File: src/rtl/image_pkg.sv
// Shared types and widths for the image-buffer loader and its pixel packer.
package image_pkg;

    localparam int ADDR_W    = 12;
    localparam int DATA_W    = 32;
    localparam int PIX_W     = 8;
    localparam int IMG_IDX_W = 9;

    typedef enum logic [1:0] {
        IDLE,
        FILL,
        FLUSH,
        FULL
    } loader_state_t;

endpackage

File: src/rtl/pixel_packer.sv
// Packs accepted bytes little-endian into 32-bit words; word_ready flags the 4th byte.
module pixel_packer
    import image_pkg::*;
(
    input  logic              clk,
    input  logic              reset_n,
    input  logic              clear,
    input  logic              accept,
    input  logic [PIX_W-1:0]  pix_data,
    output logic [DATA_W-1:0] word_data,
    output logic              word_ready
);

    logic [1:0]              byte_cnt_q, byte_cnt_d;
    logic [DATA_W-PIX_W-1:0] pack_q, pack_d;

    always_comb begin
        byte_cnt_d = byte_cnt_q;
        pack_d     = pack_q;
        if (clear) begin
            byte_cnt_d = '0;
        end else if (accept) begin
            byte_cnt_d = byte_cnt_q + 2'd1;
            case (byte_cnt_q)
                2'd0:    pack_d[7:0]   = pix_data;
                2'd1:    pack_d[15:8]  = pix_data;
                2'd2:    pack_d[23:16] = pix_data;
                default: pack_d        = pack_q;
            endcase
        end
    end

    // The 4th byte is merged combinationally so the word is complete in the accept cycle.
    assign word_ready = accept && !clear && (byte_cnt_q == 2'd3);
    assign word_data  = {pix_data, pack_q};

    always_ff @(posedge clk or negedge reset_n) begin
        if (!reset_n) begin
            byte_cnt_q <= '0;
        end else begin
            byte_cnt_q <= byte_cnt_d;
        end
    end

    always_ff @(posedge clk) begin
        pack_q <= pack_d;
    end

endmodule

File: src/rtl/image_buffer_loader.sv
// Streams pixels into the SRAM image buffer one image at a time, handing each to the hash stage.
module image_buffer_loader
    import image_pkg::*;
#(
    parameter int BUF_BASE        = 0,
    parameter int WORDS_PER_IMAGE = 1024
) (
    input  logic                 clk,
    input  logic                 reset_n,
    input  logic                 start,
    input  logic [IMG_IDX_W-1:0] num_images,
    input  logic                 pix_valid,
    input  logic [PIX_W-1:0]     pix_data,
    output logic                 pix_ready,
    input  logic                 hash_calc_done,
    output logic [ADDR_W-1:0]    buffer_A1,
    output logic [DATA_W-1:0]    buffer_I1,
    output logic                 buffer_WEB1,
    output logic                 image_buffer_valid,
    output logic [IMG_IDX_W-1:0] image_index,
    output logic                 load_done
);

    localparam logic [ADDR_W-1:0] BASE_ADDR = ADDR_W'(BUF_BASE);
    localparam logic [ADDR_W-1:0] LAST_WORD = ADDR_W'(WORDS_PER_IMAGE - 1);

    loader_state_t        state_q, state_d;
    logic [ADDR_W-1:0]    word_idx_q, word_idx_d;
    logic [IMG_IDX_W-1:0] img_idx_q, img_idx_d;
    logic [IMG_IDX_W-1:0] num_img_q, num_img_d;
    logic [ADDR_W-1:0]    addr_q, addr_d;
    logic [DATA_W-1:0]    wdata_q, wdata_d;
    logic                 web_q, web_d;
    logic                 valid_q, valid_d;
    logic                 done_q, done_d;
    logic                 clear;
    logic                 accept;
    logic [DATA_W-1:0]    word_data;
    logic                 word_ready;

    assign pix_ready = (state_q == FILL);
    assign accept    = pix_valid && pix_ready;

    pixel_packer u_packer (
        .clk        (clk),
        .reset_n    (reset_n),
        .clear      (clear),
        .accept     (accept),
        .pix_data   (pix_data),
        .word_data  (word_data),
        .word_ready (word_ready)
    );

    always_comb begin
        state_d    = state_q;
        word_idx_d = word_idx_q;
        img_idx_d  = img_idx_q;
        num_img_d  = num_img_q;
        addr_d     = addr_q;
        wdata_d    = wdata_q;
        web_d      = 1'b1;
        valid_d    = valid_q;
        done_d     = 1'b0;
        clear      = 1'b0;
        case (state_q)
            IDLE: begin
                img_idx_d = '0;
                if (start && (num_images != '0)) begin
                    num_img_d  = num_images;
                    word_idx_d = '0;
                    clear      = 1'b1;
                    state_d    = FILL;
                end
            end
            FILL: begin
                if (word_ready) begin
                    web_d      = 1'b0;
                    addr_d     = BASE_ADDR + word_idx_q;
                    wdata_d    = word_data;
                    word_idx_d = word_idx_q + 1'b1;
                    if (word_idx_q == LAST_WORD) begin
                        state_d = FLUSH;
                    end
                end
            end
            FLUSH: begin
                valid_d = 1'b1;
                state_d = FULL;
            end
            FULL: begin
                if (hash_calc_done) begin
                    valid_d    = 1'b0;
                    word_idx_d = '0;
                    clear      = 1'b1;
                    // 9-bit wrap on num_img_q-1 is harmless: num_img_q is never zero here.
                    if (img_idx_q < (num_img_q - 1'b1)) begin
                        img_idx_d = img_idx_q + 1'b1;
                        state_d   = FILL;
                    end else begin
                        img_idx_d = '0;
                        done_d    = 1'b1;
                        state_d   = IDLE;
                    end
                end
            end
            default: state_d = IDLE;
        endcase
    end

    always_ff @(posedge clk or negedge reset_n) begin
        if (!reset_n) begin
            state_q    <= IDLE;
            word_idx_q <= '0;
            img_idx_q  <= '0;
            num_img_q  <= '0;
            addr_q     <= '0;
            wdata_q    <= '0;
            web_q      <= 1'b1;
            valid_q    <= 1'b0;
            done_q     <= 1'b0;
        end else begin
            state_q    <= state_d;
            word_idx_q <= word_idx_d;
            img_idx_q  <= img_idx_d;
            num_img_q  <= num_img_d;
            addr_q     <= addr_d;
            wdata_q    <= wdata_d;
            web_q      <= web_d;
            valid_q    <= valid_d;
            done_q     <= done_d;
        end
    end

    assign buffer_A1          = addr_q;
    assign buffer_I1          = wdata_q;
    assign buffer_WEB1        = web_q;
    assign image_buffer_valid = valid_q;
    assign image_index        = img_idx_q;
    assign load_done          = done_q;

endmodule

File: config.mk
export PLATFORM = ihp-sg13g2
export DESIGN_NAME = image_buffer_loader
export DESIGN_NICKNAME = d
export VERILOG_FILES = /design/src/rtl/image_pkg.sv /design/src/rtl/pixel_packer.sv /design/src/rtl/image_buffer_loader.sv
export SDC_FILE = /design/constraint.sdc
export NUM_CORES = 1
export LEC_CHECK = 0
export BUFFER_PORTS_ARGS = -buffer_cell sg13g2_buf_4
export CAP_MARGIN = 20
export CORE_MARGIN = 22
export CORE_UTILIZATION = 49
export CTS_CLUSTER_SIZE = 7
export DETAILED_ROUTE_END_ITERATION = 8
export MAX_ROUTING_LAYER = Metal4
export PLACE_DENSITY_LB_ADDON = 0.15
export SLEW_MARGIN = 15
export SYNTH_ARGS = -nofsm -noshare
export SYNTH_HDL_FRONTEND = slang
export SYNTH_SLANG_ARGS = --single-unit
File: constraint.sdc
create_clock -name clk -period 2.95 [get_ports clk]
set_clock_uncertainty 0.05 [all_clocks]
set_input_delay 0.295 -clock clk [delete_from_list [all_inputs] [get_ports clk]]
set_output_delay 0.295 -clock clk [all_outputs]
set_load 0.05 [all_outputs]
==> metrics.yaml, run 1 <==
synthesis:
  synth-seq-cells: 105
  synth_cells: 404
  syn-cell-area_sq_mm: 0.00877
  synth_top_area_share_pct: 58.6
  ys_types: 34
  yosysWarnings: 1
  avgSynthCellArea_sq_um: 21.7
  netlist_top_cells_area: "dfrbpq_1 (59%), mux2_1 (17%), nor2_1 (2.2%)"
  seq_area_frac_synth_pct: 58.6
  yosysTopAreaCell: "dfrbpq_1"
placement:
  dp_hpwl_mm: 11.3
  post-place-ws_ns: 1.13
  gp_congestion: 0.631
  portBuffers: 78
  placed_area_sq_mm: 0.00996
clock_network:
  path_clk_slew_ns: 0.04
  clock_latency_ns: 0.33
  root_buffer: "buf_4"
  clock_path_buffers: 2
  post-cts-setup-buffer-count: 0
  htree_num_levels: 4
  cts-hold-fix-buffers: 0
  cts_tree: "done"
  numCtsBuffers: 17
  clock-sinks: 105
  ctsResizeCount: 0
finish:
  fillers: 887
  drive_gt1_share_pct: 20.7
  stdcell_area_sq_mm: 0.0104
  nets: 548
  syn2layout_area_growth_pct: 18.4
  seq_area_sq_mm: 0.00514
  n_antenna_cell: 0
  multi_input_area_sq_mm: 0.00319
sta:
  slew_headroom_pct: 78.9
  fin_ws_ns: 1.08
  post-route-period-util_pct: 63.5
  maxSlewViolCount: 0
  worst_pin_slew_ns: 0.530
  hold_viol_final: 0
  fin_crit_ns: 1.87
  drv_fanout: 1
  finalSetupTns_ns: 0
  rsz0062_at_grt: "false"
  setup-violations-final: 0
  fmaxAchievable_ghz: 0.534
worst_setup_path:
  cp_data_arrival_time_ns: 2.03
  crit_start: "num_img_q[2]$_DFFE_PN0P_"
  regToRegEndpoint: "image_index[3]$_DFFE_PN0P_"
  required_ns: 3.11
  r2r_slack_ns: 1.08
  crit_top_cell: "nor3_2"
  critPathLaunchType: "flop"
  cpPeakStageDelay_ns: 0.26
  cp-end-kind: "flop"
  critPathKind: "reg2reg"
  reg2reg_depth: 8
  cp_max_fo: 7
  endpoint: "image_index[3]$_DFFE_PN0P_"
  crit_slowest_cell: "a221oi_1"
  path_cells: "or3_1, nor3_2, a22oi_1, a221oi_1, nor3_2, a221oi_1, or2_1, nor3_2"
  rr_startpoint: "num_img_q[2]$_DFFE_PN0P_"
min_path:
  worstHoldPathType: "in2async"
pwr:
  p_per_area_mw_per_mm2: 452
  leakagePower_nw: 527
  ir_drop_uv: 6220
drt:
  drtAntennaViolNets: 0
  routed_wl_mm: 14.5
  drtPass1Iterations: 4
  vias: 3202
  first_iter_violations: 146
  vias_per_cell: 6.03
  post-route-drc-count: 0
  wire_per_inst_microns: 27.3
status:
  violations: "fanout limit"
  outcome: "finished with violations"
floorplanning:
  die_w_microns: 178
  tap_cells: 0
  rows: 35
  start_util_pct: 49.7
  core_area_sq_mm: 0.0177
  top_level_ports: 79
  die_h_microns: 178
  die-area_sq_mm: 0.0316
grt:
  grt_use_total_pct: 9.05
  grt_pass1_vias: 3490
  grt_pass1_wl_mm: 23.2
  antenna_found_initial: 0
  grt_overflow: 0
  grt_max_degree: 17
job:
  drv_cap: 0
-- synthesized netlist by cell type (all sizes together) --
| master | instances |
|---|---|
| a21oi | 8 |
| xor2 | 12 |
| a21o | 3 |
| nor2b | 5 |
| nand2 | 21 |
| mux2 | 81 |
| and3 | 6 |
| xnor2 | 6 |
| nor2 | 31 |
| tiehi | 1 |
| buf | 29 |
| nor3 | 12 |
| inv | 17 |
| or3 | 1 |
| nand2b | 5 |
| nor4 | 4 |
| and2 | 2 |
| a221oi | 6 |
| nand3b | 7 |
| dfrbpq | 105 |
| or2 | 4 |
| nand4 | 3 |
| a22oi | 2 |
| and4 | 1 |
| nand3 | 17 |
| o21ai | 15 |
-- how the worst min path moves through the flow --
| stage | startpoint | to |
|---|---|---|
| floorplan | u_packer.pack_q[0]$_DFFE_PP_ | buffer_I1[0]$_DFFE_PN0P_ |
| global placement | u_packer.pack_q[8]$_DFFE_PP_ | buffer_I1[8]$_DFFE_PN0P_ |
| detailed placement | u_packer.pack_q[14]$_DFFE_PP_ | buffer_I1[14]$_DFFE_PN0P_ |
| CTS | reset_n | buffer_A1[7]$_DFFE_PN0P_ |
| global route | reset_n | buffer_A1[7]$_DFFE_PN0P_ |
| finish | reset_n | word_idx_q[7]$_DFFE_PN0P_ |
-- logic make-up after synthesis --
| logic type | Yosys count | synth area share [%] |
|---|---|---|
| simple gates | 119 | 12.6 |
| flops | 105 | 58.6 |
| mux | 81 | 16.8 |
| buf+inv | 46 | 4.94 |
| compound gates | 34 | 4.05 |
| xor+xnor | 18 | 2.98 |
| other cells | 1 | 0.0827 |
-- power by group --
group	switching (mW)	internal (mW)
Sequential	0.171	2.54
Clock	0.336	0.416
Combinational	0.647	0.574
Total	1.15	3.54
-- through the flow --
stage	power (mW)	utilization, %	hold WS [ns]	instances
CTS	4.75	58.8	0.0887	531
floorplan	3.52	-	0.249	427
finish	4.69	58.8	0.105	531
global placement	3.97	56.4	0.254	507
global route	4.89	58.8	0.0712	531
detailed placement	3.99	56.4	0.254	507
-- critical path, delay by kind of cell (launching register included) --
family | cells | cell delay [ns]
AND/OR/NAND/NOR | 5 | 0.86
AO/OA/AOI/OAI | 3 | 0.61
flip-flops | 1 | 0.24
-- area by class of cell --
cell class	instances	area share, %
clock buffer	17	3.77
clock inverter	7	0.367
inverter	17	0.926
multi-input combinational	252	30.7
sequential	105	49.5
tie	24	1.68
timing repair buffer	109	13.1
-- state kept, by name, summed over array words and instances (netlist names) --
name,count
image_index,9
u_packer.pack_q,24
u_packer.byte_cnt_q,2
buffer_A1,12
image_buffer_valid,1
num_img_q,9
buffer_WEB1,1
buffer_I1,32
load_done,1
state_q,2
word_idx_q,12
-- cells in the final DEF (no fill, tap or decap), types with 5 or more instances in the layout --
| cell | instances |
|---|---|
| a21oi_1 | 8 |
| a221oi_1 | 6 |
| buf_1 | 31 |
| buf_4 | 79 |
| buf_8 | 16 |
| dfrbpq_1 | 105 |
| inv_1 | 22 |
| mux2_1 | 81 |
| nand2_1 | 21 |
| nand2b_1 | 5 |
| nand3_1 | 17 |
| nand3b_1 | 7 |
| nor2_1 | 26 |
| nor2_2 | 5 |
| nor2b_1 | 5 |
| nor3_1 | 8 |
| o21ai_1 | 15 |
| tiehi | 24 |
| xnor2_1 | 6 |
| xor2_1 | 12 |
-- metal layers --
layer   track usage [%]  wire [microns]  part of all wire, %  up-vias
Metal5                -               0                    0        -
Metal4                0             206                  1.4        0
Metal3             10.5            6710                   46       45
Metal2             16.2            7560                   52     1458
Metal1                -               -                    -     1699
No activity file was read; power rests on OpenSTA's default activity.
==> run 2: changes to the inputs <==
--- a/config.mk
+++ b/config.mk
@@ -5,6 +5,7 @@
 export SDC_FILE = /design/constraint.sdc
 export NUM_CORES = 1
 export LEC_CHECK = 0
+export ABC_AREA = 1
 export BUFFER_PORTS_ARGS = -buffer_cell sg13g2_buf_4
 export CAP_MARGIN = 20
 export CORE_MARGIN = 22
==> constraint.sdc (replaced) <==
create_clock -name clk -period 1.5 [get_ports clk]
set_clock_uncertainty 0.05 [all_clocks]
set_input_delay 0.15 -clock clk [delete_from_list [all_inputs] [get_ports clk]]
set_output_delay 0.15 -clock clk [all_outputs]
set_load 0.05 [all_outputs]
==> metrics.yaml, run 2 <==
floorplanning:
  die-area_sq_mm: 0.0302
  tap_cells: 0
  top_level_ports: 79
  rows: 34
  core_area_sq_mm: 0.0167
  die_w_microns: 174
  start_util_pct: 49.6
  die_h_microns: 174
drt:
  route.layer.metal2.wl_mm: 8.68
  highest_layer: "Metal4"
  drtAntennaViolNets: 0
  vias_per_cell: 5.41
  drtPass1Iterations: 4
  wl_metal4_microns: 248
  wl_metal3_mm: 6.35
  post-route-drc-count: 0
  routed_wl_mm: 15.3
  first_iter_violations: 107
  vias: 3633
  wire_per_inst_microns: 22.7
finish:
  drive_gt1_share_pct: 20.1
  final_common_cell: "dfrbpq_1"
  n_antenna_cell: 0
  largest_reg_flops: 32
  syn2layout_area_growth_pct: 31.9
  stdcell_area_sq_mm: 0.0109
  utilization_pct: 65.5
  layout_common_cells: "dfrbpq_1 (100), buf_1 (88), buf_4 (80), nand2_1 (78), inv_1 (50)"
  nets: 689
synthesis:
  netlist_top_cells_area: "dfrbpq_1 (62%), nand2_1 (7.0%), mux2_1 (5.7%)"
  synth_cells: 455
  ys_types: 25
  seq_area_frac_synth_pct: 62.2
  avgSynthCellArea_sq_um: 18.2
  ys.flop_type: "dfrbpq_1"
  synth_top_area_share_pct: 62.2
  syn-cell-area_sq_mm: 0.00827
  yosysTopAreaCell: "dfrbpq_1"
  yosysMostFrequentCell: "dfrbpq_1"
  yosysWarnings: 1
  synth-seq-cells: 105
  synth_common_cells: "dfrbpq_1 (105), nand2_1 (80), o21ai_1 (44), inv_1 (43), nor2_1 (38)"
sta:
  setup-violations-final: 0
  post-route-period-util_pct: 100
  rsz0062_at_grt: "true"
  drv_fanout: 1
  worst_pin_slew_ns: 0.374
  hold_viol_final: 0
  slew_headroom_pct: 85.1
  maxSlewViolCount: 0
  fmaxAchievable_ghz: 0.667
  whs_ns: 0.0231
  fin_crit_ns: 1.50
  fin_ws_ns: 0.000703
min_path:
  hold_start: "pix_data[3]"
  worstHoldPathType: "in2reg"
  hold_end: "u_packer.pack_q[19]$_DFFE_PP_"
  whs_path_depth: 3
grt:
  grt_overflow: 0
  grt_max_degree: 17
  grt_pass1_vias: 3670
  grt_use_total_pct: 9.40
  grt_pass1_wl_mm: 23.4
  antenna_found_initial: 0
worst_setup_path:
  rr_startpoint: "word_idx_q[1]$_DFFE_PN0P_"
  critPathKind: "reg2reg"
  cp_data_arrival_time_ns: 1.65
  required_ns: 1.66
  cp_max_fo: 3
  reg2reg_depth: 17
  cp-end-kind: "flop"
  critPathLaunchType: "flop"
  regToRegEndpoint: "word_idx_q[1]$_DFFE_PN0P_"
  r2r_slack_ns: 0.0007
pwr:
  p_per_area_mw_per_mm2: 832
  leakagePower_nw: 439
  ir_drop_uv: 9740
  total_power_mw: 9.07
clock_network:
  clock-sinks: 105
  clock_latency_ns: 0.34
  clock_path_buffers: 2
  cts_tree: "done"
  htree_num_levels: 4
  path_clk_slew_ns: 0.04
  numCtsBuffers: 17
  root_buffer: "buf_4"
placement:
  dp_hpwl_mm: 11.5
  placed_area_sq_mm: 0.00985
  portBuffers: 78
  post-place-ws_ns: 0.0251
  gp_congestion: 0.642
status:
  outcome: "finished with violations"
  violations: "fanout limit"
job:
  drv_cap: 0
run 2: cell types whose count changed after synthesis, moves of 6 or more:
cell	change
xor2_1	-11
a21oi_1	+20
nor2_1	+12
mux2_1	-55
inv_1	+28
nor3_1	+7
a221oi_1	-6
o21ai_1	+29
nand2_1	+59
run 2: how the worst max path moves through the flow:
| stage | from | to | slack [ns] | cells after the start |
|---|---|---|---|---|
| 3_5_place_dp | num_img_q[0]$_DFFE_PN0P_ | image_index[0]$_DFFE_PN0P_ | 0.03 | 11 |
| 5_1_grt | word_idx_q[1]$_DFFE_PN0P_ | word_idx_q[1]$_DFFE_PN0P_ | -0.11 | 17 |
| 4_1_cts | num_img_q[0]$_DFFE_PN0P_ | image_index[6]$_DFFE_PN0P_ | 0.007 | 11 |
| 2_1_floorplan | state_q[0]$_DFFE_PN0P_ | word_idx_q[8]$_DFFE_PN0P_ | 0.10 | 12 |
| 6_report | word_idx_q[1]$_DFFE_PN0P_ | word_idx_q[1]$_DFFE_PN0P_ | 0.0007 | 17 |
| 3_3_place_gp | num_img_q[0]$_DFFE_PN0P_ | image_index[2]$_DFFE_PN0P_ | 0.07 | 11 |
run 2: cell type report:
cell class | count | area [sq um]
sequential | 105 | 5150
multi-input combinational | 288 | 2830
clock inverter | 7 | 38.1
clock buffer | 17 | 392
tie | 24 | 174
fill | 794 | 5750
timing repair buffer | 185 | 2060
inverter | 46 | 259
run 2: metrics by stage:
stage	cells	TNS (ns)
2_1_floorplan	478	0
3_5_place_dp	594	0
4_1_cts	632	0
6_report	672	0
3_3_place_gp	594	0
5_1_grt	672	-0.856
run 2: report_power, final:
group / switching (mW) / internal (mW)
sequential: 0.330 / 4.94
combinational: 1.36 / 0.957
clock: 0.661 / 0.819
run 2: metal layers:
layer   GRT usage (%)  vias up
Metal5              -        -
Metal4              0        0
Metal3           10.3       40
Metal2           17.6     1604
Metal1              -     1989
run 2: cell families (layout without fill, tap and decap cells):
family                 after synthesis  in the layout  share of synthesized area [%]
flip-flops                         105            105                           62.2
AND/OR/NAND/NOR                    176            176                           17.3
AO/OA/AOI/OAI                       77             77                           8.65
other                                1             24                         0.0878
XOR/XNOR                             9              9                           1.58
buffers and inverters               61            255                           4.41
multiplexers                        26             26                           5.71
run 2: what timing repair did:
item,in CTS,in global routing
setup buffers,0,40
hold buffers,14,0
hold endpoints to repair,23,0
gates resized for setup,0,23
setup endpoints to repair,0,19
run 2: critical path: stages (launching register included):
cell,delay (ns)
dfrbpq_2,0.20
buf_1,0.07
buf_1,0.07
buf_1,0.07
buf_1,0.06
buf_1,0.06
buf_1,0.06
buf_1,0.06
buf_1,0.07
buf_1,0.06
buf_1,0.06
buf_1,0.07
buf_1,0.07
buf_1,0.07
buf_1,0.06
buf_1,0.08
nor2_1,0.05
nor3_1,0.08
==> run 3: changes to the inputs <==
==> constraint.sdc (replaced) <==
create_clock -name clk -period 1.5 [get_ports clk]
set_clock_uncertainty 0.05 [all_clocks]
set_input_delay 0.3 -clock clk [delete_from_list [all_inputs] [get_ports clk]]
set_output_delay 0.3 -clock clk [all_outputs]
set_load 0.05 [all_outputs]
==> metrics.yaml, run 3 (synthesis gave the netlist of run 2 again) <==
grt:
  grt_overflow: 0
  metal3_usage_pct: 10.2
  grt_max_degree: 17
  grt_use_total_pct: 9.27
  grt_pass1_vias: 3695
  grt_pass1_wl_mm: 23.2
  grtUsagemetal4_pct: 0.0298
  use_metal2_pct: 17.4
  antenna_found_initial: 0
  grt_busiest_layer: "Metal2"
drt:
  drtAntennaViolNets: 0
  post-route-drc-count: 0
  vias: 3396
  wire_per_inst_microns: 23.2
  routed_wl_mm: 14.4
  first_iter_violations: 77
  vias_per_cell: 5.45
  drtPass1Iterations: 4
finish:
  nets: 640
  seq_area_sq_mm: 0.00515
  largest_reg_flops: 32
  multi_input_area_sq_mm: 0.00282
  stdcell_area_sq_mm: 0.0104
  syn2layout_area_growth_pct: 26.1
  n_antenna_cell: 0
  layout_common_cells: "dfrbpq_1 (103), buf_4 (80), nand2_1 (77), buf_1 (49), inv_1 (48)"
  drive_gt1_share_pct: 22.2
  fillers: 846
  final_common_cell: "dfrbpq_1"
clock_network:
  cts_tree: "done"
  numCtsBuffers: 17
  clock_latency_ns: 0.34
  path_clk_slew_ns: 0.04
  htree_num_levels: 4
  clock_path_buffers: 2
  root_buffer: "buf_4"
  clock-sinks: 105
floorplanning:
  core_area_sq_mm: 0.0167
  tap_cells: 0
  die-area_sq_mm: 0.0302
  die_w_microns: 174
  top_level_ports: 79
  start_util_pct: 49.6
  rows: 34
  die_h_microns: 174
sta:
  setup-violations-final: 0
  fin_ws_ns: 0.0375
  rsz0062_at_grt: "true"
  finalSetupTns_ns: 0
  post-route-period-util_pct: 97.5
  fmaxAchievable_ghz: 0.684
  slew_headroom_pct: 90.9
  fin_crit_ns: 1.46
  drv_fanout: 1
  maxSlewViolCount: 0
  hold_viol_final: 0
  whs_ns: 0.0794
  worst_pin_slew_ns: 0.227
worst_setup_path:
  cp-end-kind: "flop"
  required_ns: 1.67
  cp_data_arrival_time_ns: 1.63
  r2r_slack_ns: 0.04
  crit_top_cell: "nand2_2"
  cpPeakStageDelay_ns: 0.20
  critPathLaunchType: "flop"
  rr_startpoint: "num_img_q[0]$_DFFE_PN0P_"
  cp_num_buf_inv: 2
  crit_start: "num_img_q[0]$_DFFE_PN0P_"
  path_delay_family: "simple AND/OR/NAND/NOR gates"
  cp_max_fo: 8
  path_cells: "nor2_2, nand4_1, buf_2, nor2_2, nand3b_1, xor2_1, a21oi_2, nand2_2, nand2_2, nand2_2, buf_8, a21oi_2"
  crit_slowest_cell: "dfrbpq_2"
  critPathKind: "reg2reg"
pwr:
  leakagePower_nw: 456
  total_power_mw: 8.89
  ir_drop_uv: 10800
  p_per_area_mw_per_mm2: 853
status:
  outcome: "finished with violations"
  violations: "fanout limit"
placement:
  dp_hpwl_mm: 11.5
  placed_area_sq_mm: 0.00982
  portBuffers: 78
  post-place-ws_ns: -0.00409
  gp_congestion: 0.636
min_path:
  worstHoldPathType: "in2reg"
  hold_start: "pix_data[1]"
job:
  drv_cap: 0
[run 3: cell types whose count changed in the layout (fill, tap and decap cells not counted), sizes merged]
cell and delta:
buf -35, dlygate4sd3 -14
[run 3: area by class of cell]
type / count / area share (%)
Timing Repair Buffer: 136 / 15.3
Clock inverter: 7 / 0.366
Tie cell: 24 / 1.67
Clock buffer: 17 / 3.76
Sequential cell: 105 / 49.4
Multi-Input combinational cell: 288 / 27.0
Inverter: 46 / 2.52
[run 3: what timing repair did]
action / in CTS / in global routing
hold buffers: 0 / 0
pin swaps: 2 / 10
hold endpoints to repair: 0 / 0
setup buffers: 2 / 8
endpoints found under the setup margin: 9 / 22
resized for setup: 0 / 21
[run 3: worst reg2reg max path: stages, from the launching register on]
cell      delay [ns]
dfrbpq_2        0.20
nor2_2          0.07
nand4_1         0.12
buf_2           0.11
nor2_2          0.09
nand3b_1        0.13
xor2_1          0.14
a21oi_2         0.09
nand2_2         0.06
nand2_2         0.05
nand2_2         0.08
buf_8           0.11
a21oi_2         0.06
[run 3: worst paths after layout]
| path | end | cells past startpoint |
|---|---|---|
| worst max-delay path | image_index[8]$_DFFE_PN0P_ | 12 |
| worst min-delay path | u_packer.pack_q[17]$_DFFE_PP_ | 3 |
| worst max register to register | image_index[8]$_DFFE_PN0P_ | 12 |
| worst min register to register | u_packer.pack_q[8]$_DFFE_PP_ | 2 |
| max in group asynchronous | image_index[0]$_DFFE_PN0P_ | 3 |
| min in group asynchronous | buffer_A1[8]$_DFFE_PN0P_ | 2 |
[run 3: routing by layer]
metal | vias up | wire [microns]
Metal1 | 1883 | -
Metal2 | 1483 | 8190
Metal3 | 30 | 6110
Metal4 | 0 | 147
Metal5 | - | 0
[run 3: per-stage QoR]
stage / instances / util, %
floorplan: 478 / -
global placement: 589 / 59.0
detailed placement: 589 / 59.0
CTS: 615 / 61.7
global route: 623 / 62.6
finish: 623 / 62.6
[run 3: where the power goes]
part           internal, mW  switching [mW]
Clock                 0.819           0.655
Combinational         0.863            1.30
Sequential             4.94           0.311
Total                  6.62            2.27
